The PDK used here is ASAP7 with modified .lib files: the timing, capacitance and power values were changed, while the .lef, .gds and wire RC files are unchanged. All results below are for the modified .lib, and differ from what the original PDK gives.

### config.mk
export PLATFORM = asap7
export DESIGN_NAME = cdb_arbiter_flat
export DESIGN_NICKNAME = d
export VERILOG_FILES = /design/src/rtl/cdb_arbiter_pkg.sv /design/src/rtl/cdb_arbiter_if.sv /design/src/rtl/cdb_lane_alloc.sv /design/src/rtl/cdb_arbiter.sv /design/src/flat_wrapper.sv
export SDC_FILE = /design/constraint.sdc
export NUM_CORES = 1
export LEC_CHECK = 0
export BUFFER_PORTS_ARGS = -buffer_cell BUFx2_ASAP7_75t_R
export CORE_ASPECT_RATIO = 0.8
export CORE_MARGIN = 1
export CORE_UTILIZATION = 60
export CORNER = WC
export DETAILED_ROUTE_END_ITERATION = 7
export PLACE_DENSITY = 0.89
export RECOVER_POWER = 100
export SLEW_MARGIN = 20
export SYNTH_ARGS = -nofsm -noshare
export SYNTH_HDL_FRONTEND = slang
export SYNTH_SLANG_ARGS = --single-unit
export WC_NLDM_LIB_FILES = /design/modified/asap7sc7p5t_AO_RVT_SS_nldm_211120.lib /design/modified/asap7sc7p5t_INVBUF_RVT_SS_nldm_220122.lib /design/modified/asap7sc7p5t_OA_RVT_SS_nldm_211120.lib /design/modified/asap7sc7p5t_SIMPLE_RVT_SS_nldm_211120.lib /design/modified/asap7sc7p5t_SEQ_RVT_SS_nldm_220123.lib
### constraint.sdc
# times in ps, capacitances in fF
create_clock -name i_clk -period 1379 [get_ports i_clk]
set_input_delay 68.95 -clock i_clk [delete_from_list [all_inputs] [get_ports i_clk]]
set_output_delay 68.95 -clock i_clk [all_outputs]
set_load 10 [all_outputs]
### src/rtl/cdb_arbiter_pkg.sv
// Shared constants for the CDB grant scheduler.
// Requester index order is ALU units, then MULT units, then LOAD units.
package cdb_arbiter_pkg;

  localparam int unsigned NUM_FU_ALU  = 4;
  localparam int unsigned NUM_FU_MULT = 2;
  localparam int unsigned NUM_FU_LOAD = 2;

  localparam int unsigned NUM_REQ_DEF   = NUM_FU_ALU + NUM_FU_MULT + NUM_FU_LOAD;
  localparam int unsigned NUM_LANE_DEF  = 4;
  localparam int unsigned AGE_LIMIT_DEF = 3;
  localparam int unsigned AGE_WIDTH_DEF = $clog2(AGE_LIMIT_DEF + 1);

  // Requester index map
  localparam int unsigned ALU_BASE  = 0;
  localparam int unsigned MULT_BASE = NUM_FU_ALU;
  localparam int unsigned LOAD_BASE = NUM_FU_ALU + NUM_FU_MULT;

endpackage

### src/rtl/cdb_arbiter_if.sv
// Request/grant bundle between the functional units and the CDB arbiter.
//   req           FU -> arb  finished result pending, one bit per requester
//   lane_enable   FU -> arb  lane usable this cycle
//   squash        FU -> arb  branch-recovery flush
//   gnt           arb -> FU  requester wins a lane this cycle
//   gnt_bus       arb -> FU  one-hot requester select per lane
//   lane_valid    arb -> FU  lane carries a grant
//   starve_active arb -> FU  a grant came from the starvation pass
//   age_debug     arb -> FU  current age counters
interface cdb_arbiter_if
  import cdb_arbiter_pkg::*;
#(
  parameter int unsigned NUM_REQ   = NUM_REQ_DEF,
  parameter int unsigned NUM_LANE  = NUM_LANE_DEF,
  parameter int unsigned AGE_WIDTH = AGE_WIDTH_DEF
);
  logic [NUM_REQ-1:0]                 req;
  logic [NUM_LANE-1:0]                lane_enable;
  logic                               squash;
  logic [NUM_REQ-1:0]                 gnt;
  logic [NUM_LANE-1:0][NUM_REQ-1:0]   gnt_bus;
  logic [NUM_LANE-1:0]                lane_valid;
  logic                               starve_active;
  logic [NUM_REQ-1:0][AGE_WIDTH-1:0]  age_debug;

  modport master (
    output req, lane_enable, squash,
    input  gnt, gnt_bus, lane_valid, starve_active, age_debug
  );

  modport slave (
    input  req, lane_enable, squash,
    output gnt, gnt_bus, lane_valid, starve_active, age_debug
  );
endinterface

### src/rtl/cdb_lane_alloc.sv
// Combinational lane allocator.
// Walks the high-priority vector in ascending index, then the low-priority
// vector in ascending index, handing each set requester the lowest enabled
// lane still free. Requesters left over when lanes run out get nothing.
//   i_req_hi       first-pass requesters
//   i_req_lo       second-pass requesters (disjoint from i_req_hi)
//   i_lane_enable  usable lanes
//   o_gnt_bus      one-hot requester select per lane
module cdb_lane_alloc #(
  parameter int unsigned NUM_REQ  = 8,
  parameter int unsigned NUM_LANE = 4
) (
  input  logic [NUM_REQ-1:0]               i_req_hi,
  input  logic [NUM_REQ-1:0]               i_req_lo,
  input  logic [NUM_LANE-1:0]              i_lane_enable,
  output logic [NUM_LANE-1:0][NUM_REQ-1:0] o_gnt_bus
);

  always_comb begin
    logic [NUM_LANE-1:0] w_free;
    logic                w_done;
    o_gnt_bus = '0;
    w_free    = i_lane_enable;
    w_done    = 1'b0;
    for (int unsigned p = 0; p < 2; p++) begin
      for (int unsigned r = 0; r < NUM_REQ; r++) begin
        w_done = 1'b0;
        if ((p == 0) ? i_req_hi[r] : i_req_lo[r]) begin
          for (int unsigned l = 0; l < NUM_LANE; l++) begin
            if (!w_done && w_free[l]) begin
              o_gnt_bus[l][r] = 1'b1;
              w_free[l]       = 1'b0;
              w_done          = 1'b1;
            end
          end
        end
      end
    end
  end

endmodule

### src/rtl/cdb_arbiter.sv
// CDB grant scheduler: fixed priority (lowest index wins) with per-requester
// age counters that promote a requester denied AGE_LIMIT consecutive cycles
// ahead of the base policy.
//   i_clk    system clock, rising edge
//   i_rst_n  asynchronous reset, active low
//   bus      cdb_arbiter_if slave side (requests in, grants out)
module cdb_arbiter
  import cdb_arbiter_pkg::*;
#(
  parameter int unsigned NUM_REQ   = NUM_REQ_DEF,
  parameter int unsigned NUM_LANE  = NUM_LANE_DEF,
  parameter int unsigned AGE_LIMIT = AGE_LIMIT_DEF,
  parameter int unsigned AGE_WIDTH = $clog2(AGE_LIMIT + 1)
) (
  input  logic          i_clk,
  input  logic          i_rst_n,
  cdb_arbiter_if.slave  bus
);

  logic [NUM_REQ-1:0][AGE_WIDTH-1:0] r_age;
  logic [NUM_REQ-1:0]                w_starving;
  logic [NUM_REQ-1:0]                w_pri_hi;
  logic [NUM_REQ-1:0]                w_pri_lo;
  logic [NUM_REQ-1:0]                w_gnt;
  logic [NUM_LANE-1:0]               w_lane_valid;
  logic [NUM_LANE-1:0][NUM_REQ-1:0]  w_bus;
  logic                              w_live;

  always_comb begin
    w_starving = '0;
    for (int unsigned i = 0; i < NUM_REQ; i++)
      w_starving[i] = bus.req[i] && (r_age[i] == AGE_WIDTH'(AGE_LIMIT));
  end

  // Reset and squash both suppress grants by emptying the request vectors,
  // so every output collapses to zero through the allocator.
  assign w_live   = i_rst_n && !bus.squash;
  assign w_pri_hi = w_live ? w_starving : '0;
  assign w_pri_lo = w_live ? (bus.req & ~w_starving) : '0;

  cdb_lane_alloc #(
    .NUM_REQ  (NUM_REQ),
    .NUM_LANE (NUM_LANE)
  ) u_alloc (
    .i_req_hi      (w_pri_hi),
    .i_req_lo      (w_pri_lo),
    .i_lane_enable (bus.lane_enable),
    .o_gnt_bus     (w_bus)
  );

  always_comb begin
    w_gnt        = '0;
    w_lane_valid = '0;
    for (int unsigned l = 0; l < NUM_LANE; l++) begin
      w_gnt           = w_gnt | w_bus[l];
      w_lane_valid[l] = |w_bus[l];
    end
  end

  assign bus.gnt           = w_gnt;
  assign bus.gnt_bus       = w_bus;
  assign bus.lane_valid    = w_lane_valid;
  assign bus.starve_active = |(w_gnt & w_pri_hi);
  assign bus.age_debug     = r_age;

  always_ff @(posedge i_clk or negedge i_rst_n) begin
    if (!i_rst_n) begin
      r_age <= '0;
    end else begin
      for (int unsigned i = 0; i < NUM_REQ; i++) begin
        if (bus.squash || w_gnt[i] || !bus.req[i])
          r_age[i] <= '0;
        else if (r_age[i] != AGE_WIDTH'(AGE_LIMIT))
          r_age[i] <= r_age[i] + AGE_WIDTH'(1);
      end
    end
  end

endmodule

### src/flat_wrapper.sv
// flat-port wrapper written by rule: the top's interface ports become plain ports
module cdb_arbiter_flat import cdb_arbiter_pkg::*;
#(
  parameter int unsigned NUM_REQ   = NUM_REQ_DEF,
  parameter int unsigned NUM_LANE  = NUM_LANE_DEF,
  parameter int unsigned AGE_LIMIT = AGE_LIMIT_DEF,
  parameter int unsigned AGE_WIDTH = $clog2(AGE_LIMIT + 1)
)
  (i_clk, i_rst_n, bus_req, bus_lane_enable, bus_squash, bus_gnt, bus_gnt_bus, bus_lane_valid, bus_starve_active, bus_age_debug);
  cdb_arbiter_if #(.NUM_REQ(NUM_REQ), .NUM_LANE(NUM_LANE), .AGE_WIDTH(AGE_WIDTH)) bus_i ();
  input  logic i_clk;
  input  logic i_rst_n;
  input wire logic [$bits(bus_i.req)-1:0] bus_req;
  input wire logic [$bits(bus_i.lane_enable)-1:0] bus_lane_enable;
  input wire logic [$bits(bus_i.squash)-1:0] bus_squash;
  output wire logic [$bits(bus_i.gnt)-1:0] bus_gnt;
  output wire logic [$bits(bus_i.gnt_bus)-1:0] bus_gnt_bus;
  output wire logic [$bits(bus_i.lane_valid)-1:0] bus_lane_valid;
  output wire logic [$bits(bus_i.starve_active)-1:0] bus_starve_active;
  output wire logic [$bits(bus_i.age_debug)-1:0] bus_age_debug;
  assign bus_i.req = bus_req;
  assign bus_i.lane_enable = bus_lane_enable;
  assign bus_i.squash = bus_squash;
  assign bus_gnt = bus_i.gnt;
  assign bus_gnt_bus = bus_i.gnt_bus;
  assign bus_lane_valid = bus_i.lane_valid;
  assign bus_starve_active = bus_i.starve_active;
  assign bus_age_debug = bus_i.age_debug;
  cdb_arbiter #(.NUM_REQ(NUM_REQ), .NUM_LANE(NUM_LANE), .AGE_LIMIT(AGE_LIMIT), .AGE_WIDTH(AGE_WIDTH)) u_core (.i_clk(i_clk), .i_rst_n(i_rst_n), .bus(bus_i));
endmodule
### asap7_excerpts/config.mk
# Excerpt of asap7/config.mk
# A value set with ?= is a default, which the design's own settings replace.
export DONT_USE_CELLS          = *x1p*_ASAP7* *xp*_ASAP7*
export DONT_USE_CELLS          += SDF* ICG*
export MIN_ROUTING_LAYER       ?= M2
export MIN_CLK_ROUTING_LAYER   ?= M4
export MAX_ROUTING_LAYER       ?= M7
### asap7_excerpts/tech.lef
# Excerpt of asap7/lef/asap7_tech_1x_201209.lef
LAYER M1
  TYPE ROUTING ;
  DIRECTION VERTICAL ;
  PITCH 0.036 ;
  WIDTH 0.018 ;
END M1
LAYER M2
  TYPE ROUTING ;
  DIRECTION HORIZONTAL ;
  WIDTH 0.018 ;
  PITCH 0.045 0.036 ;
END M2
LAYER M3
  TYPE ROUTING ;
  DIRECTION VERTICAL ;
  PITCH 0.036 ;
  WIDTH 0.018 ;
END M3
LAYER M4
  TYPE ROUTING ;
  DIRECTION HORIZONTAL ;
  PITCH 0.048 ;
  WIDTH 0.024 ;
END M4
LAYER M5
  TYPE ROUTING ;
  DIRECTION VERTICAL ;
  PITCH 0.048 ;
  WIDTH 0.024 ;
END M5
LAYER M6
  TYPE ROUTING ;
  DIRECTION HORIZONTAL ;
  PITCH 0.064 ;
  WIDTH 0.032 ;
END M6
LAYER M7
  TYPE ROUTING ;
  DIRECTION VERTICAL ;
  PITCH 0.064 ;
  WIDTH 0.032 ;
  TYPE ROUTING ;
  DIRECTION VERTICAL ;
END M7
# Excerpt of asap7/lef/asap7sc7p5t_28_R_1x_220121a.lef
SITE asap7sc7p5t
  CLASS CORE ;
  SIZE 0.054 BY 0.270 ;
END asap7sc7p5t
### asap7_excerpts/setRC.tcl
# Excerpt of asap7/setRC.tcl
# kohm/um and fF/um, for estimates until the routed wires are extracted.
set_layer_rc -layer M2 -resistance 4.62311E-02 -capacitance 1.84542E-01
set_layer_rc -layer M3 -resistance 3.63251E-02 -capacitance 1.53955E-01
set_layer_rc -layer M4 -resistance 2.03083E-02 -capacitance 1.89434E-01
set_layer_rc -layer M5 -resistance 1.93005E-02 -capacitance 1.71593E-01
set_layer_rc -layer M6 -resistance 1.18619E-02 -capacitance 1.76146E-01
set_layer_rc -layer M7 -resistance 1.25311E-02 -capacitance 1.47030E-01
set_wire_rc -signal -resistance 3.23151E-02 -capacitance 1.73323E-01
set_wire_rc -clock -resistance 5.13971E-02 -capacitance 1.44549E-01
### asap7_excerpts/modified/cells.lib
/* modified .lib (not the original values) */
/* An excerpt, not the whole library; the values are the modified ones that the flow read. It holds,
   for a selection of cell families, the type with the most instances after synthesis (run 1). Some
   cells of the worst setup path after layout (run 1) are included. Delay tables are given for some
   arcs of that path, cut to the rows and columns near its slews and loads. Of an arc's conditions,
   only those that set its delay on the path are kept. The other tables are samples, cut to their
   first index points. All files have the units and conditions of the first. Other cells, attributes
   and tables are omitted. */
/* /design/modified/asap7sc7p5t_AO_RVT_SS_nldm_211120.lib (modified) */
library (asap7sc7p5t_AO_RVT_SS_nldm_211120) {
  delay_model : table_lookup;
  capacitive_load_unit (1,ff);
  leakage_power_unit : "1pW";
  time_unit : "1ps";
  voltage_unit : "1V";
  nom_voltage : 0.63;
  lu_table_template (delay_template_7x7_x1) {
    variable_1 : input_net_transition;
    variable_2 : total_output_net_capacitance;
  }
  cell (AO21x1_ASAP7_75t_R) {
    area : 0.08748;
    leakage_power () {
      value : 3478.34;
    }
    pin (Y) {
      direction : output;
      function : "(A1 * A2) + (B)";
      max_capacitance : 46.08;
      timing () {
        related_pin : "A1";
        timing_sense : positive_unate;
        timing_type : combinational;
        cell_rise (delay_template_7x7_x1) {
          index_1 ("5, 10, 20");
          index_2 ("0.72, 1.44, 2.88");
          values ( \
            "20.3602, 24.6927, 32.6749", \
            "21.4021, 25.7372, 33.7183", \
            "23.4173, 27.7241, 35.7078" \
          );
        }
      }
    }
    pin (A1) {
      direction : input;
      capacitance : 0.421895;
    }
    pin (A2) {
      direction : input;
      capacitance : 0.433167;
    }
    pin (B) {
      direction : input;
      capacitance : 0.433896;
    }
  }
}
/* /design/modified/asap7sc7p5t_INVBUF_RVT_SS_nldm_220122.lib (modified) */
library (asap7sc7p5t_INVBUF_RVT_SS_nldm_211120) {
  lu_table_template (delay_template_7x7_x1) {
    variable_1 : input_net_transition;
    variable_2 : total_output_net_capacitance;
  }
  power_lut_template (power_template_7x7_x1) {
    variable_1 : input_transition_time;
    variable_2 : total_output_net_capacitance;
  }
  cell (BUFx2_ASAP7_75t_R) {
    area : 0.0729;
    leakage_power () {
      value : 2753.41;
    }
    pin (Y) {
      direction : output;
      function : "A";
      max_capacitance : 92.16;
      timing () {
        related_pin : "A";
        timing_sense : positive_unate;
        timing_type : combinational;
        cell_fall (delay_template_7x7_x1) {
          index_1 ("5, 10, 20, 40");
          index_2 ("5.76, 11.52, 23.04");
          values ( \
            "42.2487, 57.4335, 86.9357", \
            "43.9795, 59.1797, 88.6804", \
            "47.7826, 63.0097, 92.5409", \
            "55.14, 70.2092, 99.6715" \
          );
        }
      }
      internal_power () {
        related_pin : "A";
        rise_power (power_template_7x7_x1) {
          index_1 ("5, 10, 20");
          index_2 ("1.44, 2.88");
          values ( \
            "0.154735, 0.161783", \
            "0.152596, 0.159408", \
            "0.14789, 0.153662" \
          );
        }
      }
    }
    pin (A) {
      direction : input;
      capacitance : 0.440655;
    }
  }
  cell (INVx1_ASAP7_75t_R) {
    area : 0.04374;
    leakage_power () {
      value : 1336.53;
    }
    pin (Y) {
      direction : output;
      function : "!A";
      max_capacitance : 46.08;
      timing () {
        related_pin : "A";
        timing_sense : negative_unate;
        timing_type : combinational;
        cell_rise (delay_template_7x7_x1) {
          index_1 ("80, 160, 320");
          index_2 ("2.88, 5.76");
          values ( \
            "62.405, 88.1731", \
            "84.1432, 120.276", \
            "112.009, 162.9" \
          );
        }
      }
    }
    pin (A) {
      direction : input;
      capacitance : 0.54404;
    }
  }
}
/* /design/modified/asap7sc7p5t_OA_RVT_SS_nldm_211120.lib (modified) */
library (asap7sc7p5t_OA_RVT_SS_nldm_211120) {
  lu_table_template (delay_template_7x7_x1) {
    variable_1 : input_net_transition;
    variable_2 : total_output_net_capacitance;
  }
  cell (OA21x2_ASAP7_75t_R) {
    area : 0.10206;
    leakage_power () {
      value : 3044.73;
    }
    pin (Y) {
      direction : output;
      function : "(A1 * B) + (A2 * B)";
      max_capacitance : 92.16;
      timing () {
        related_pin : "A1";
        timing_sense : positive_unate;
        timing_type : combinational;
        cell_fall (delay_template_7x7_x1) {
          index_1 ("10, 20, 40");
          index_2 ("1.44, 2.88");
          values ( \
            "33.4575, 38.167", \
            "35.5001, 40.2236", \
            "39.7243, 44.4167" \
          );
        }
      }
    }
    pin (A1) {
      direction : input;
      capacitance : 0.564306;
    }
    pin (A2) {
      direction : input;
      capacitance : 0.597216;
    }
    pin (B) {
      direction : input;
      capacitance : 0.584769;
    }
  }
}
/* /design/modified/asap7sc7p5t_SIMPLE_RVT_SS_nldm_211120.lib (modified) */
library (asap7sc7p5t_SIMPLE_RVT_SS_nldm_211120) {
  lu_table_template (delay_template_7x7_x1) {
    variable_1 : input_net_transition;
    variable_2 : total_output_net_capacitance;
  }
  power_lut_template (power_template_7x7_x1) {
    variable_1 : input_transition_time;
    variable_2 : total_output_net_capacitance;
  }
  cell (AND4x1_ASAP7_75t_R) {
    area : 0.10206;
    leakage_power () {
      value : 2199.61;
    }
    pin (Y) {
      direction : output;
      function : "(A * B * C * D)";
      max_capacitance : 46.08;
      timing () {
        related_pin : "D";
        timing_sense : positive_unate;
        timing_type : combinational;
        cell_rise (delay_template_7x7_x1) {
          index_1 ("10, 20, 40");
          index_2 ("1.44, 2.88, 5.76, 11.52");
          values ( \
            "43.8832, 53.3511, 70.1777, 102.255", \
            "45.534, 54.9802, 71.8091, 103.893", \
            "48.3965, 57.8142, 74.6454, 106.723" \
          );
        }
      }
      internal_power () {
        related_pin : "D";
        rise_power (power_template_7x7_x1) {
          index_1 ("5, 10, 20");
          index_2 ("0.72, 1.44");
          values ( \
            "0.117158, 0.120401", \
            "0.114516, 0.117453", \
            "0.110549, 0.113532" \
          );
        }
      }
    }
    pin (A) {
      direction : input;
      capacitance : 0.447979;
    }
    pin (B) {
      direction : input;
      capacitance : 0.413862;
    }
    pin (C) {
      direction : input;
      capacitance : 0.41092;
    }
    pin (D) {
      direction : input;
      capacitance : 0.42645;
    }
  }
  cell (MAJx2_ASAP7_75t_R) {
    area : 0.13122;
    leakage_power () {
      value : 3363.31;
    }
    pin (Y) {
      direction : output;
      function : "(A * B) + (A * C) + (B * C)";
      max_capacitance : 92.16;
      timing () {
        related_pin : "C";
        timing_sense : positive_unate;
        timing_type : combinational;
        when : "(A * !B)";
        cell_rise (delay_template_7x7_x1) {
          index_1 ("20, 40, 80");
          index_2 ("1.44, 2.88");
          values ( \
            "40.3842, 46.7261", \
            "46.1294, 52.4358", \
            "55.4304, 61.9212" \
          );
        }
      }
    }
    pin (A) {
      direction : input;
      capacitance : 0.572556;
    }
    pin (B) {
      direction : input;
      capacitance : 1.07762;
    }
    pin (C) {
      direction : input;
      capacitance : 0.9091;
    }
  }
  cell (NAND2x1_ASAP7_75t_R) {
    area : 0.08748;
    leakage_power () {
      value : 1499.25;
    }
    pin (Y) {
      direction : output;
      function : "(!A) + (!B)";
      max_capacitance : 46.08;
      timing () {
        related_pin : "A";
        timing_sense : negative_unate;
        timing_type : combinational;
        cell_rise (delay_template_7x7_x1) {
          index_1 ("5, 10, 20");
          index_2 ("0.72, 1.44, 2.88");
          values ( \
            "10.8693, 14.3158, 21.0635", \
            "12.0632, 15.5393, 22.315", \
            "14.632, 18.087, 24.863" \
          );
        }
      }
    }
    pin (A) {
      direction : input;
      capacitance : 0.684425;
    }
    pin (B) {
      direction : input;
      capacitance : 0.684089;
    }
  }
  cell (NOR2x1_ASAP7_75t_R) {
    area : 0.08748;
    leakage_power () {
      value : 2691.53;
    }
    pin (Y) {
      direction : output;
      function : "(!A * !B)";
      max_capacitance : 46.08;
      timing () {
        related_pin : "A";
        timing_sense : negative_unate;
        timing_type : combinational;
        cell_rise (delay_template_7x7_x1) {
          index_1 ("5, 10, 20");
          index_2 ("0.72, 1.44");
          values ( \
            "11.9924, 15.9915", \
            "13.396, 17.4248", \
            "15.8259, 19.8847" \
          );
        }
      }
    }
    pin (A) {
      direction : input;
      capacitance : 0.73336;
    }
    pin (B) {
      direction : input;
      capacitance : 0.74541;
    }
  }
  cell (OR4x1_ASAP7_75t_R) {
    area : 0.10206;
    leakage_power () {
      value : 1487.45;
    }
    pin (Y) {
      direction : output;
      function : "(A) + (B) + (C) + (D)";
      max_capacitance : 46.08;
      timing () {
        related_pin : "B";
        timing_sense : positive_unate;
        timing_type : combinational;
        cell_rise (delay_template_7x7_x1) {
          index_1 ("80, 160, 320");
          index_2 ("5.76, 11.52");
          values ( \
            "62.4993, 94.2431", \
            "71.804, 103.674", \
            "83.8328, 115.679" \
          );
        }
      }
    }
    pin (A) {
      direction : input;
      capacitance : 0.415491;
    }
    pin (B) {
      direction : input;
      capacitance : 0.38241;
    }
    pin (C) {
      direction : input;
      capacitance : 0.37939;
    }
    pin (D) {
      direction : input;
      capacitance : 0.39371;
    }
  }
  cell (TIEHIx1_ASAP7_75t_R) {
    area : 0.04374;
    leakage_power () {
      value : 1.42194;
    }
    pin (H) {
      direction : output;
      function : "1";
    }
  }
  cell (XNOR2x2_ASAP7_75t_R) {
    area : 0.16038;
    leakage_power () {
      value : 3607.96;
    }
    pin (Y) {
      direction : output;
      function : "(A * B) + (!A * !B)";
      max_capacitance : 92.16;
      timing () {
        related_pin : "B";
        timing_sense : negative_unate;
        timing_type : combinational;
        when : "!A";
        cell_fall (delay_template_7x7_x1) {
          index_1 ("40, 80, 160");
          index_2 ("1.44, 2.88");
          values ( \
            "71.1839, 77.6882", \
            "80.1479, 86.6146", \
            "93.7077, 100.178" \
          );
        }
      }
    }
    pin (A) {
      direction : input;
      capacitance : 0.730775;
    }
    pin (B) {
      direction : input;
      capacitance : 0.695621;
    }
  }
}
/* /design/modified/asap7sc7p5t_SEQ_RVT_SS_nldm_220123.lib (modified) */
library (asap7sc7p5t_SEQ_RVT_SS_nldm_220123) {
  lu_table_template (delay_template_7x7) {
    variable_1 : input_net_transition;
    variable_2 : total_output_net_capacitance;
  }
  power_lut_template (passive_power_template_7x1) {
    variable_1 : input_transition_time;
  }
  cell (DFFASRHQNx1_ASAP7_75t_R) {
    area : 0.37908;
    leakage_power () {
      value : 3924.3;
    }
    pin (QN) {
      direction : output;
      function : "IQN";
      max_capacitance : 46.08;
      timing () {
        related_pin : "CLK";
        timing_sense : non_unate;
        timing_type : rising_edge;
        cell_rise (delay_template_7x7) {
          index_1 ("5, 10, 20");
          index_2 ("0.72, 1.44");
          values ( \
            "72.3947, 80.2002", \
            "74.163, 81.9827", \
            "77.7325, 85.5597" \
          );
        }
      }
    }
    pin (CLK) {
      direction : input;
      capacitance : 0.373225;
      internal_power () {
        when : "(!D * !RESETN * !SETN * !QN)";
        rise_power (passive_power_template_7x1) {
          index_1 ("5, 10");
          values ( \
            "0.26109, 0.259156" \
          );
        }
      }
    }
    pin (D) {
      direction : input;
      capacitance : 0.453917;
    }
    pin (RESETN) {
      direction : input;
      capacitance : 0.605461;
    }
    pin (SETN) {
      direction : input;
      capacitance : 0.882713;
    }
    ff (IQN,IQNN) {
      clear : "!SETN";
      clocked_on : "CLK";
      next_state : "!D";
      preset : "!RESETN";
    }
  }
}
Results with the modified .lib:
# The excerpt's cells in the synthesized netlist (run 1)
# synth_cell_usage
cell	n	area_um2
BUFx2	51	3.718
INVx1	37	1.618
AND4x1	28	2.858
AO21x1	28	2.449
NAND2x1	23	2.012
OR4x1	20	2.041
NOR2x1	18	1.575
DFFASRHQNx1	16	6.065
OA21x2	14	1.429
MAJx2	6	0.787
XNOR2x2	5	0.802
TIEHIx1	1	0.044
other types (32)	181	21.331
all cells	428	46.729

# Slew, load and delay along the final worst setup path (run 1)
# With extracted wires. A load is pins plus wire; the timer also models wire resistance, so a delay can differ from the table's value at that load.
# layout_launch
kind	input to output
port_arrival_ps	69.0
# layout_path_arcs
cell	arc	edges	input_wire_delay_ps	in_slew_ps	output_load_fF	cell_delay_ps
BUFx2	A to Y	fall to fall	0.0	0.1	19.90	73.2
INVx1	A to Y	fall to rise	8.1	123.4	4.08	87.1
OR4x1	B to Y	rise to rise	0.2	112.6	10.05	88.5
AND5x1	D to Y	rise to rise	1.0	134.2	4.75	89.3
MAJx2	C to Y	rise to rise	1.0	72.3	1.80	55.2
AND4x1	D to Y	rise to rise	0.2	25.3	4.13	62.9
AND3x1	A to Y	rise to rise	0.3	62.3	5.61	69.9
MAJx2	A to Y	rise to rise	0.6	78.1	3.30	65.4
AND4x1	D to Y	rise to rise	0.2	37.1	2.76	56.5
XNOR2x2	B to Y	rise to fall	0.2	45.8	0.45	68.0
AND5x1	E to Y	fall to fall	0.0	16.2	2.59	40.6
OA21x2	A1 to Y	fall to fall	0.4	28.7	0.64	34.7
OR4x1	C to Y	fall to fall	0.1	12.2	0.61	48.4
BUFx2	A to Y	fall to fall	0.1	17.9	10.17	58.0
# layout_capture
t_arrival_ps	980.2
required_ps	1310.1
slack_ps	329.9

Results with the modified .lib:
==> results.md, run 1 <==
* Outcome: finished, final reports clean
* Period utilization at 0.761
* Worst slew margin at 0.178
* Power, Total at 0.0419 mW
* Final Max Slew Viols at 0
* Detail Placement HPWL at 1.01 mm
* RR Startpoint: u_core.bus.age_debug[2]
* Share of Yosys cell area claimed by the top area cell type at 0.130
* Cell type with the largest total area after synthesis: DFFASRHQNx1
* Crit path DAT at 980 ps
* Boundary pin count at 76
* Register area at 6.07 um2
* Clk sinks at 16
* Final Hold Fails at 0
* Drt first pass iters at 4
* Total GRT Usage at 0.126
* Yosys cell types at 44
* Share of cells above drive strength 1 at 0.379
* Pin count of the biggest net entering global routing at 33
* Final Cell Area at 49.4 um2
* Clk_skew at 7.01 ps
* Cells after Synth at 428
* Reg2Reg Depth at 12
* Startpoint types: input pin
* Crit-path max FO at 32
* Die area at 117 um2
* Reg2reg setup slack at 570 ps
* Worst Max-Slew Pin Slew at 263 ps
* Number of buffers created by CTS at 3
* Post-CTS setup buffer count at 0
* Maximum VDD drop at 0.000267 V
* Via count at 4438
* Clk root buf: BUFx2
* RePlAce Congestion at 0.616
* Worst-Skew Late Latency at 67 ps
* CP Capture Type: output pin
* Initial Utilization at 0.629
* Sequential fraction of the synthesis area at 0.130
* Routed vias/inst at 8.67
* Hold WS at 22.7 ps
* CTS tree: built
* Crit path capture: bus_starve_active
* Routed WL at 1.23 mm
* Hold buffer count at cts at 0
* Crit path time final at 1049 ps
* Nets at 472
* Area after DPL at 49.1 um2
* First-pass GRT wire length at 1.93 mm
* DRC at 0
* Post-cts sizing count at 0
* Layout area overhead at 5.80%
* IO Port Bufs at 75
* Vias in the first global route at 3908
* GRT overflow at 0
* Diodes inserted at 0
* Post-Syn Area at 46.7 um2
* Die H at 9.89 um
* CTS clock-pin slew for the worst setup and hold paths at 40 ps
* Required time worst endpoint at 1310 ps
* Fillers at 469
* Crit Path Class: input pin to output pin
* Clk buf depth at 2
* Yosys reg bits at 16
* Max FFs per register at 16
* Syn Area/Cell at 0.109 um2
* Maxcap violations at 0
* Worst min-delay path class: input pin to asynchronous set/reset pin
* Synthesis Warnings at 1
* H-tree Lvls at 1
* Finish-stage setup viols at 0
* Most frequent cells in the layout: 78 x BUFx2, 40 x INVx1, 31 x AND4x1
* P_leak at 1000 nW
* Ranking of synthesized cells by area: DFFASRHQNx1 13%, BUFx2 8.0%, AND4x1 6.1%
* Setup TNS Final at 0 ps
* Die Width at 11.9 um
* RSZ-0062 raised after global routing: false
* Fmax at 953 MHz
* Drt wl/cell at 2.40 um
* Core area at 74.3 um2
* Cell row count at 28
* Pwr/cell area at 847 nW/um2
* Setup crit start: i_rst_n
* Commonest non-fill, non-tap cell in the layout: BUFx2
* Reg2Reg Capture Point: u_core.bus.age_debug[14]
* Multi-input logic area at 33.4 um2
* Drt initial violations at 136
* Antenna viol nets, final at 0
-- cells in the mapped netlist --
| cell | n |
|---|---|
| XNOR2x2 | 5 |
| OA31x2 | 6 |
| AO33x2 | 3 |
| AND3x2 | 1 |
| AOI22x1 | 1 |
| AND2x2 | 18 |
| NAND2x1 | 23 |
| TIEHIx1 | 1 |
| INVx3 | 1 |
| BUFx6f | 5 |
| AO22x1 | 3 |
| NOR3x1 | 4 |
| OAI22x1 | 2 |
| OR5x2 | 1 |
| OR4x1 | 20 |
| XOR2x2 | 1 |
| XNOR2x1 | 1 |
| AND5x1 | 11 |
| AO221x1 | 3 |
| BUFx5 | 1 |
| INVx1 | 37 |
| AND4x2 | 7 |
| NOR2x1 | 18 |
| BUFx2 | 51 |
| AO21x1 | 28 |
| INVx2 | 3 |
| AO32x1 | 15 |
| OA22x2 | 2 |
| OR2x2 | 16 |
| OR3x1 | 14 |
| OA211x2 | 7 |
| MAJx2 | 6 |
| AOI211x1 | 1 |
| AO211x2 | 2 |
| AO31x2 | 7 |
| AOI21x1 | 9 |
| OR5x1 | 7 |
| DFFASRHQNx1 | 16 |
| AND3x1 | 17 |
| NAND3x1 | 2 |
| OAI21x1 | 1 |
| BUFx3 | 9 |
| OA21x2 | 14 |
| AND4x1 | 28 |
-- critical path: stages --
cell     delay (ps)
BUFx2            73
INVx1            87
OR4x1            89
AND5x1           89
MAJx2            55
AND4x1           63
AND3x1           70
MAJx2            65
AND4x1           56
XNOR2x2          68
AND5x1           41
OA21x2           35
OR4x1            48
BUFx2            58
-- per-layer routing --
layer,routed length (um),global-route usage
M5,37,0.0246
M3,550,0.226
M7,0,0
M2,403,0.316
M6,1,0
M4,238,0.0476
-- final cells by class --
| class | instances | area share |
|---|---|---|
| clock buffer | 4 | 0.00796 |
| sequential | 16 | 0.123 |
| tap | 56 | 0.0330 |
| inverter | 41 | 0.0369 |
| tie | 16 | 0.0142 |
| multi-input combinational | 304 | 0.675 |
| timing repair buffer | 75 | 0.111 |
-- how the worst min path moves through the flow --
stage,start,end,slack [ps],depth (start not counted)
after floorplan,i_rst_n,u_core.bus.age_debug[0],42,0
after global placement,u_core.bus.age_debug[10],u_core.bus.age_debug[11],78,1
after detailed placement,u_core.bus.age_debug[10],u_core.bus.age_debug[11],81,1
after CTS,bus_req[2],u_core.bus.age_debug[5],22,2
after global routing,bus_req[7],u_core.bus.age_debug[14],22,2
final,i_rst_n,u_core.bus.age_debug[14],23,1
-- power by group --
part	internal, mW	switching [mW]	leakage, nW
sequential	0.00914	0.000565	30.8
combinational	0.00942	0.0145	963
clock	0.00411	0.00309	8.95
-- logic make-up (layout without fill, tap and decap cells) --
logic type,after synthesis,in the layout,synth area share
compound gates,104,104,0.282
xor+xnor,7,7,0.0243
fa+ha+maj,6,6,0.0168
buf+inv,107,120,0.154
flops,16,16,0.130
other cells,1,16,0.000936
simple gates,187,187,0.391
-- per-stage QoR --
| step | setup slack (ps) | utilization | instances |
|---|---|---|---|
| floorplan | 377 | - | 443 |
| global placement | 374 | 0.661 | 508 |
| detailed placement | 360 | 0.661 | 508 |
| CTS | 357 | 0.667 | 512 |
| global route | 295 | 0.665 | 512 |
| finish | 330 | 0.665 | 512 |
(Power assumes the default switching activity.)
==> run 2: changes to the inputs <==
--- a/config.mk
+++ b/config.mk
@@ -8,10 +8,10 @@
 export BUFFER_PORTS_ARGS = -buffer_cell BUFx2_ASAP7_75t_R
 export CORE_ASPECT_RATIO = 0.8
 export CORE_MARGIN = 1
-export CORE_UTILIZATION = 60
+export CORE_UTILIZATION = 57
 export CORNER = WC
 export DETAILED_ROUTE_END_ITERATION = 7
-export PLACE_DENSITY = 0.89
+export PLACE_DENSITY = 0.85
 export RECOVER_POWER = 100
 export SLEW_MARGIN = 20
 export SYNTH_ARGS = -nofsm -noshare
==> constraint.sdc (replaced) <==
# times in ps, capacitances in fF
create_clock -name i_clk -period 1013 [get_ports i_clk]
set_input_delay 50.65 -clock i_clk [delete_from_list [all_inputs] [get_ports i_clk]]
set_output_delay 50.65 -clock i_clk [all_outputs]
set_load 10 [all_outputs]
Results with the modified .lib:
==> run 2 against run 1 <==
Via count is 0.38% lower. Register-to-register slack worse by 370 ps. Clock-buffer cell count is 1 lower. Power is 28% higher. Sequential power is 36% higher. Utilization is 3.6 points lower. Combinational power is 36% higher. Worst setup slack worse by 300 ps. Flip-flop and latch count stayed put. First-iteration DRC count is 40% lower. Critical path depth is 1 lower. Global-route usage is 0.61 points lower.
==> results.md, run 2 (same netlist as run 1, synthesis figures left out) <==
* Hold buffer count at cts at 0 (unchanged)
* Antenna viol nets, final at 0 (unchanged)
* Period utilization at 0.968
* Worst min-delay path class: input pin to flip-flop (was input pin to asynchronous set/reset pin)
* Routed vias/inst at 8.58 (was 8.67)
* Die area at 122 um2 (was 117 um2)
* Routed WL at 1.24 mm (was 1.23 mm)
* Die Width at 12.1 um (was 11.9 um)
* Boundary pin count at 76 (unchanged)
* Crit path largest cell delay at 96 ps (was 89 ps)
* Layout area overhead at 5.93% (was 5.80%)
* P_leak at 1000 nW (about the same)
* Fillers at 490 (was 469)
* Buf/Inv on CP at 1 (was 3)
* Clk root buf: BUFx2 (unchanged)
* RR Startpoint: u_core.bus.age_debug[2] (unchanged)
* Dpl cells at 512 (was 508)
* Delay-heaviest family, CP: simple AND/OR/NAND/NOR gates (unchanged)
* Drt initial violations at 82 (was 136)
* Clk_skew at 4.80 ps (was 7.01 ps)
* Diodes inserted at 0 (unchanged)
* Post-cts sizing count at 0 (unchanged)
* Setup crit start: u_core.bus.age_debug[2] (was i_rst_n)
* IO Port Bufs at 75 (unchanged)
* Worst path depth at 13 (was 14)
* Number of buffers created by CTS at 3 (unchanged)
* Post-CTS setup buffer count at 0 (unchanged)
* CTS tree: built (unchanged)
* Setup TNS Final at 0 ps (unchanged)
* Clk sinks at 16 (unchanged)
* Nets at 474 (was 472)
* Post-route insts no fill at 515 (was 512)
* Hold Crit Depth at 2
* Final Hold Fails at 0 (unchanged)
* Finish-stage setup viols at 0 (unchanged)
* Drt first pass iters at 4 (unchanged)
* Maximum VDD drop at 0.000431 V (was 0.000267 V)
* Core area at 78.6 um2 (was 74.3 um2)
* Die H at 10.1 um (was 9.89 um)
* First-pass GRT wire length at 1.91 mm (was 1.93 mm)
* RSZ-0062 raised after global routing: false (unchanged)
* Crit Path Class: flip-flop to output pin (was input pin to output pin)
* Share of cells above drive strength 1 at 0.385 (was 0.379)
* Via count at 4421 (was 4438)
* Final Max Slew Viols at 0 (unchanged)
* Worst slew margin at 0.577 (was 0.178)
* CP Capture Type: output pin (unchanged)
* Sw Share at 0.458 (was 0.435)
* Total GRT Usage at 0.119 (was 0.126)
* Required time worst endpoint at 962 ps (was 1310 ps)
* Commonest non-fill, non-tap cell in the layout: BUFx2 (unchanged)
* H-tree Lvls at 1 (unchanged)
* Initial Utilization at 0.594 (was 0.629)
* CTS clock-pin slew for the worst setup and hold paths at 40 ps (about the same)
* Pin count of the biggest net entering global routing at 25 (was 33)
* Clk buf depth at 2 (unchanged)
* Startpoint types: flip-flop (was input pin)
* Reg2Reg Depth at 12 (unchanged)
* Outcome: finished, final reports clean (unchanged)
* Worst Max-Slew Pin Slew at 135 ps (was 263 ps)
* Fmax at 1020 MHz
* Worst-Skew Late Latency at 65 ps (was 67 ps)
* Cell row count at 29 (was 28)
* Crit path time final at 981 ps
* Clock share of power at 0.123 (was 0.172)
* Max FFs per register at 16 (unchanged)
* Pwr/cell area at 1080 nW/um2 (was 847 nW/um2)
* Most frequent cells in the layout: 80 x BUFx2, 39 x INVx1, 30 x AND4x1 (was 78 x BUFx2, 40 x INVx1, 31 x AND4x1)
* RePlAce Congestion at 0.637 (was 0.616)
* Vias in the first global route at 3853 (was 3908)
* Maxcap violations at 0 (unchanged)
* Drt wl/cell at 2.41 um (was 2.40 um)
* Detail Placement HPWL at 1.03 mm (was 1.01 mm)
* Seq pwr share at 0.247 (was 0.233)
* Hold Startpoint: bus_req[7]
* P_sw at 0.0246 mW (was 0.0182 mW)
* Cell Chain, Critical Path: OR2x2 > OR4x1 > AND5x1 > MAJx2 > AND4x1 > AND3x1 > MAJx2 > AND4x1 > XNOR2x2 > AND5x1 > OA21x2 > OR4x1 > BUFx2 (was BUFx2 > INVx1 > OR4x1 > AND5x1 > MAJx2 > AND4x1 > AND3x1 > MAJx2 > AND4x1 > XNOR2x2 > AND5x1 > OA21x2 > OR4x1 > BUFx2)
* Internal at 0.0280 mW (was 0.0227 mW)
* GRT overflow at 0 (unchanged)
* Power, Total at 0.0536 mW (was 0.0419 mW)
* Crit-path max FO at 15 (was 32)
* Gate power share at 0.630 (was 0.595)
* DRC at 0 (unchanged)
* Critical-path top delay cell: DFFASRHQNx1 (was AND5x1)
* Crit path DAT at 930 ps (was 980 ps)
[run 2: cell count changes in the layout (fill, tap and decap cells not counted)]
cell / delta
BUFx2: +2
AND4x1: -1
AND4x2: +1
BUFx8: -1
INVx1: -1
INVx2: +1
[run 2: power groups by stage]
| stage | clock network (mW) | logic [mW] | registers (mW) |
|---|---|---|---|
| 2_1_floorplan | 0 | 0.0300 | 0.0135 |
| 3_3_place_gp | 0 | 0.0333 | 0.0136 |
| 3_5_place_dp | 0 | 0.0335 | 0.0136 |
| 4_1_cts | 0.00662 | 0.0336 | 0.0133 |
| 5_1_grt | 0.00703 | 0.0347 | 0.0133 |
| 6_report | 0.00661 | 0.0338 | 0.0132 |
[run 2: through the flow]
stage | hold WS, ps | area, um2 | utilization | setup slack (ps)
finish | 5.54 | 49.5 | 0.629 | 32.4
global placement | 77.2 | 49.4 | 0.628 | 107
CTS | 4.52 | 49.6 | 0.631 | 47.0
detailed placement | 79.6 | 49.4 | 0.628 | 91.1
global route | 3.51 | 49.5 | 0.629 | 13.6
floorplan | 23.5 | 47.4 | - | 28.8
[run 2: cell type report]
| type | instances | area, um2 | share of cell area |
|---|---|---|---|
| Sequential cell | 16 | 6.07 | 0.123 |
| Tap cell | 58 | 1.69 | 0.0342 |
| Tie cell | 16 | 0.700 | 0.0141 |
| Timing Repair Buffer | 77 | 5.61 | 0.113 |
| Inverter | 41 | 1.84 | 0.0371 |
| Multi-Input combinational cell | 304 | 33.4 | 0.674 |
| Clock buffer | 3 | 0.219 | 0.00442 |
[run 2: metal layers]
metal,vias up,global-route usage,wire length (um)
M6,0,0,1
M5,4,0.0177,32
M3,488,0.226,561
M7,-,0,0
M4,56,0.0491,247
M1,1608,-,-
M2,2265,0.288,401
[run 2: worst reg2reg max path: stages (launching register included)]
cell and delay (ps):
DFFASRHQNx1 96, OR2x2 33, OR4x1 72, AND5x1 92
MAJx2 58, AND4x1 65, AND3x1 72, MAJx2 67
AND4x1 56, XNOR2x2 68, AND5x1 41, NOR2x1 25
AND4x1 41
[run 2: final timing paths]
path                                                  to  slack (ps)
worst max register to register  u_core.bus.age_debug[15]         203
min in group asynchronous        u_core.bus.age_debug[2]          52
worst max-delay path                   bus_starve_active          32
worst min register to register  u_core.bus.age_debug[11]          79
max in group asynchronous       u_core.bus.age_debug[15]         918
worst min-delay path            u_core.bus.age_debug[14]           6
==> run 3: changes to the inputs <==
--- a/config.mk
+++ b/config.mk
@@ -11,6 +11,7 @@
 export CORE_UTILIZATION = 57
 export CORNER = WC
 export DETAILED_ROUTE_END_ITERATION = 7
+export GPL_TIMING_DRIVEN = 0
 export PLACE_DENSITY = 0.85
 export RECOVER_POWER = 100
 export SLEW_MARGIN = 20
Results with the modified .lib:
==> run 3 against run 2 <==
Flip-flop and latch count did not move. Power rose by 8.1%. Register-to-register slack got worse by 8 ps. Combinational power rose by 12%. Via count rose by 8.1%. Sequential share of layout area fell by 1.4 points. Critical endpoint unchanged.
==> results.md, run 3 (same netlist as run 1, synthesis figures left out) <==
* Die Width at 12.1 um (unchanged)
* Maxcap violations at 0 (unchanged)
* Crit path largest cell delay at 108 ps (was 96 ps)
* Crit path DAT at 950 ps (was 930 ps)
* Fillers at 467 (was 490)
* Crit Path Class: flip-flop to output pin (unchanged)
* Final Max Slew Viols at 0 (unchanged)
* First-pass GRT wire length at 2.05 mm (was 1.91 mm)
* CTS clock-pin slew for the worst setup and hold paths at 43 ps (was 40 ps)
* Multi-input logic area at 33.8 um2 (was 33.4 um2)
* Worst min-delay path class: input pin to asynchronous set/reset pin (was input pin to flip-flop)
* Drt wl/cell at 2.25 um (was 2.41 um)
* Total GRT Usage at 0.128 (was 0.119)
* Outcome: finished, final reports clean (unchanged)
* Reg2Reg Depth at 17 (was 12)
* Diodes inserted at 0 (unchanged)
* Number of buffers created by CTS at 3 (unchanged)
* Die H at 10.1 um (unchanged)
* Die area at 122 um2 (unchanged)
* Pre-CTS setup slack at 17.2 ps (was 91.1 ps)
* RePlAce Congestion at 0.599 (was 0.637)
* Clk_skew at 5.88 ps (was 4.80 ps)
* Util after Layout at 0.713 (was 0.629)
* Clk root buf: BUFx2 (unchanged)
* DRC at 0 (unchanged)
* Startpoint types: flip-flop (unchanged)
* Worst Max-Slew Pin Slew at 93.9 ps (was 135 ps)
* Register area at 6.07 um2 (unchanged)
* Share of cells above drive strength 1 at 0.481 (was 0.385)
* Worst slew margin at 0.707 (was 0.577)
* Fmax at 1000 MHz (was 1020 MHz)
* GRT overflow at 0 (unchanged)
* Commonest non-fill, non-tap cell in the layout: BUFx2 (unchanged)
* Cell row count at 29 (unchanged)
* Hold WS at 23.9 ps (was 5.54 ps)
* Final Hold Fails at 0 (unchanged)
* Boundary pin count at 76 (unchanged)
* Vias in the first global route at 4195 (was 3853)
* Reg2reg setup slack at 195 ps (was 203 ps)
* Crit path time final at 1000 ps (was 981 ps)
* Core area at 78.6 um2 (unchanged)
* H-tree Lvls at 1 (unchanged)
* Via count at 4780 (was 4421)
* Finish-stage setup viols at 0 (unchanged)
* RR Startpoint: u_core.bus.age_debug[2] (unchanged)
* CTS tree: built (unchanged)
* Maximum VDD drop at 0.000460 V (was 0.000431 V)
* CP Capture Type: output pin (unchanged)
* Most frequent cells in the layout: 129 x BUFx2, 38 x INVx1, 28 x AND4x1, 28 x AO21x1, 23 x NAND2x1 (was 80 x BUFx2, 39 x INVx1, 30 x AND4x1)
* Required time worst endpoint at 962 ps (about the same)
* Reg2Reg Capture Point: u_core.bus.age_debug[15] (unchanged)
* Setup TNS Final at 0 ps (unchanged)
* Initial Utilization at 0.594 (unchanged)
* Max FFs per register at 16 (unchanged)
* IO Port Bufs at 74 (was 75)
* Drt first pass iters at 4 (unchanged)
* Cell Chain, Critical Path: OR2x2 > OR4x1 > BUFx3 > MAJx2 > OA21x2 > AND3x2 > OA211x2 > BUFx6f > OA211x2 > BUFx3 > AO33x2 > BUFx2 > OR3x1 > NOR2x1 > INVx1 > AO221x1 > OR4x1 > BUFx6f > BUFx4f (was OR2x2 > OR4x1 > AND5x1 > MAJx2 > AND4x1 > AND3x1 > MAJx2 > AND4x1 > XNOR2x2 > AND5x1 > OA21x2 > OR4x1 > BUFx2)
* Antenna viol nets, final at 0 (unchanged)
* Routed WL at 1.33 mm (was 1.24 mm)
* Pin count of the biggest net entering global routing at 14 (was 25)
* Clk sinks at 16 (unchanged)
* Routed vias/inst at 8.10 (was 8.58)
* Nets at 549 (was 474)
* Layout area overhead at 20.0% (was 5.93%)
* Period utilization at 0.987 (was 0.968)
* Drt initial violations at 141 (was 82)
* Crit-path max FO at 8 (was 15)
* Pwr/cell area at 1030 nW/um2 (was 1080 nW/um2)
* Crit path setup slack, layout at 12.8 ps (was 32.4 ps)
* Worst-Skew Late Latency at 66 ps (was 65 ps)
* P_leak at 1240 nW (was 1000 nW)
* Detail Placement HPWL at 1.07 mm (was 1.03 mm)
* Clk buf depth at 2 (unchanged)
* Critical-path top delay cell: DFFASRHQNx1 (unchanged)
* RSZ-0062 raised after global routing: false (unchanged)
==> run 3: cell count changes in the layout (fill, tap and decap cells not counted), moves of 2 or more <==
cell    previous run  this run
AND4x2             5         7
AND5x1            11         9
AND4x1            30        28
BUFx6f             0         5
BUFx3              0        19
BUFx2             80       129
AND5x2             0         2
==> run 3: report_power, final <==
group / internal (mW) / switching, mW / total, mW
sequential: 0.0125 / 0.000720 / 0.0132
clock: 0.00270 / 0.00406 / 0.00676
combinational: 0.0160 / 0.0208 / 0.0380
==> run 3: final cells by class <==
type	instances	area share
multi-input cells	304	0.602
repair buffers	86	0.115
flip-flops and latches	16	0.108
plain buffers	66	0.0957
inverters	41	0.0330
well taps	58	0.0302
tie cells	16	0.0125
clock buffers	3	0.00390
==> run 3: critical path: cells and delay by family (launching register included) <==
family	cells	cell delay, ps
simple gates	6	236
flops	1	108
compound gates	5	249
buf+inv	7	236
fa+ha+maj	1	48
==> run 3: worst max-delay path by stage <==
stage,from,to,cells past startpoint
3_3_place_gp,i_rst_n,bus_lane_valid[3],18
4_1_cts,u_core.bus.age_debug[0],bus_starve_active,19
6_report,u_core.bus.age_debug[2],bus_starve_active,19
5_1_grt,u_core.bus.age_debug[2],bus_starve_active,19
2_1_floorplan,u_core.bus.age_debug[5],bus_starve_active,18
3_5_place_dp,i_rst_n,bus_lane_valid[3],18
==> run 3: per-layer routing <==
layer  track usage  up-vias  wire [um]
M7               0        -          0
M6               0        0          0
M5          0.0215        0         36
M4          0.0440       40        239
M3           0.245      454        605
M2           0.310     2529        449
M1               -     1757          -
==> run 3: through the flow <==
step                cell area, um2  std cells  total power, mW
detailed placement            54.5        575           0.0502
floorplan                     47.4        443           0.0435
CTS                           54.9        581           0.0568
global route                  56.1        590           0.0595
finish                        56.1        590           0.0580
global placement              54.5        575           0.0498
==> run 3: repair_timing <==
| item | CTS | global route |
|---|---|---|
| hold buffers | 2 | 0 |
| hold endpoints to repair | 3 | 0 |
| pin swaps | 0 | 2 |
| gates resized for setup | 0 | 6 |
| cloned | 0 | 0 |
| setup endpoints to repair | 1 | 2 |
| setup buffers | 1 | 9 |
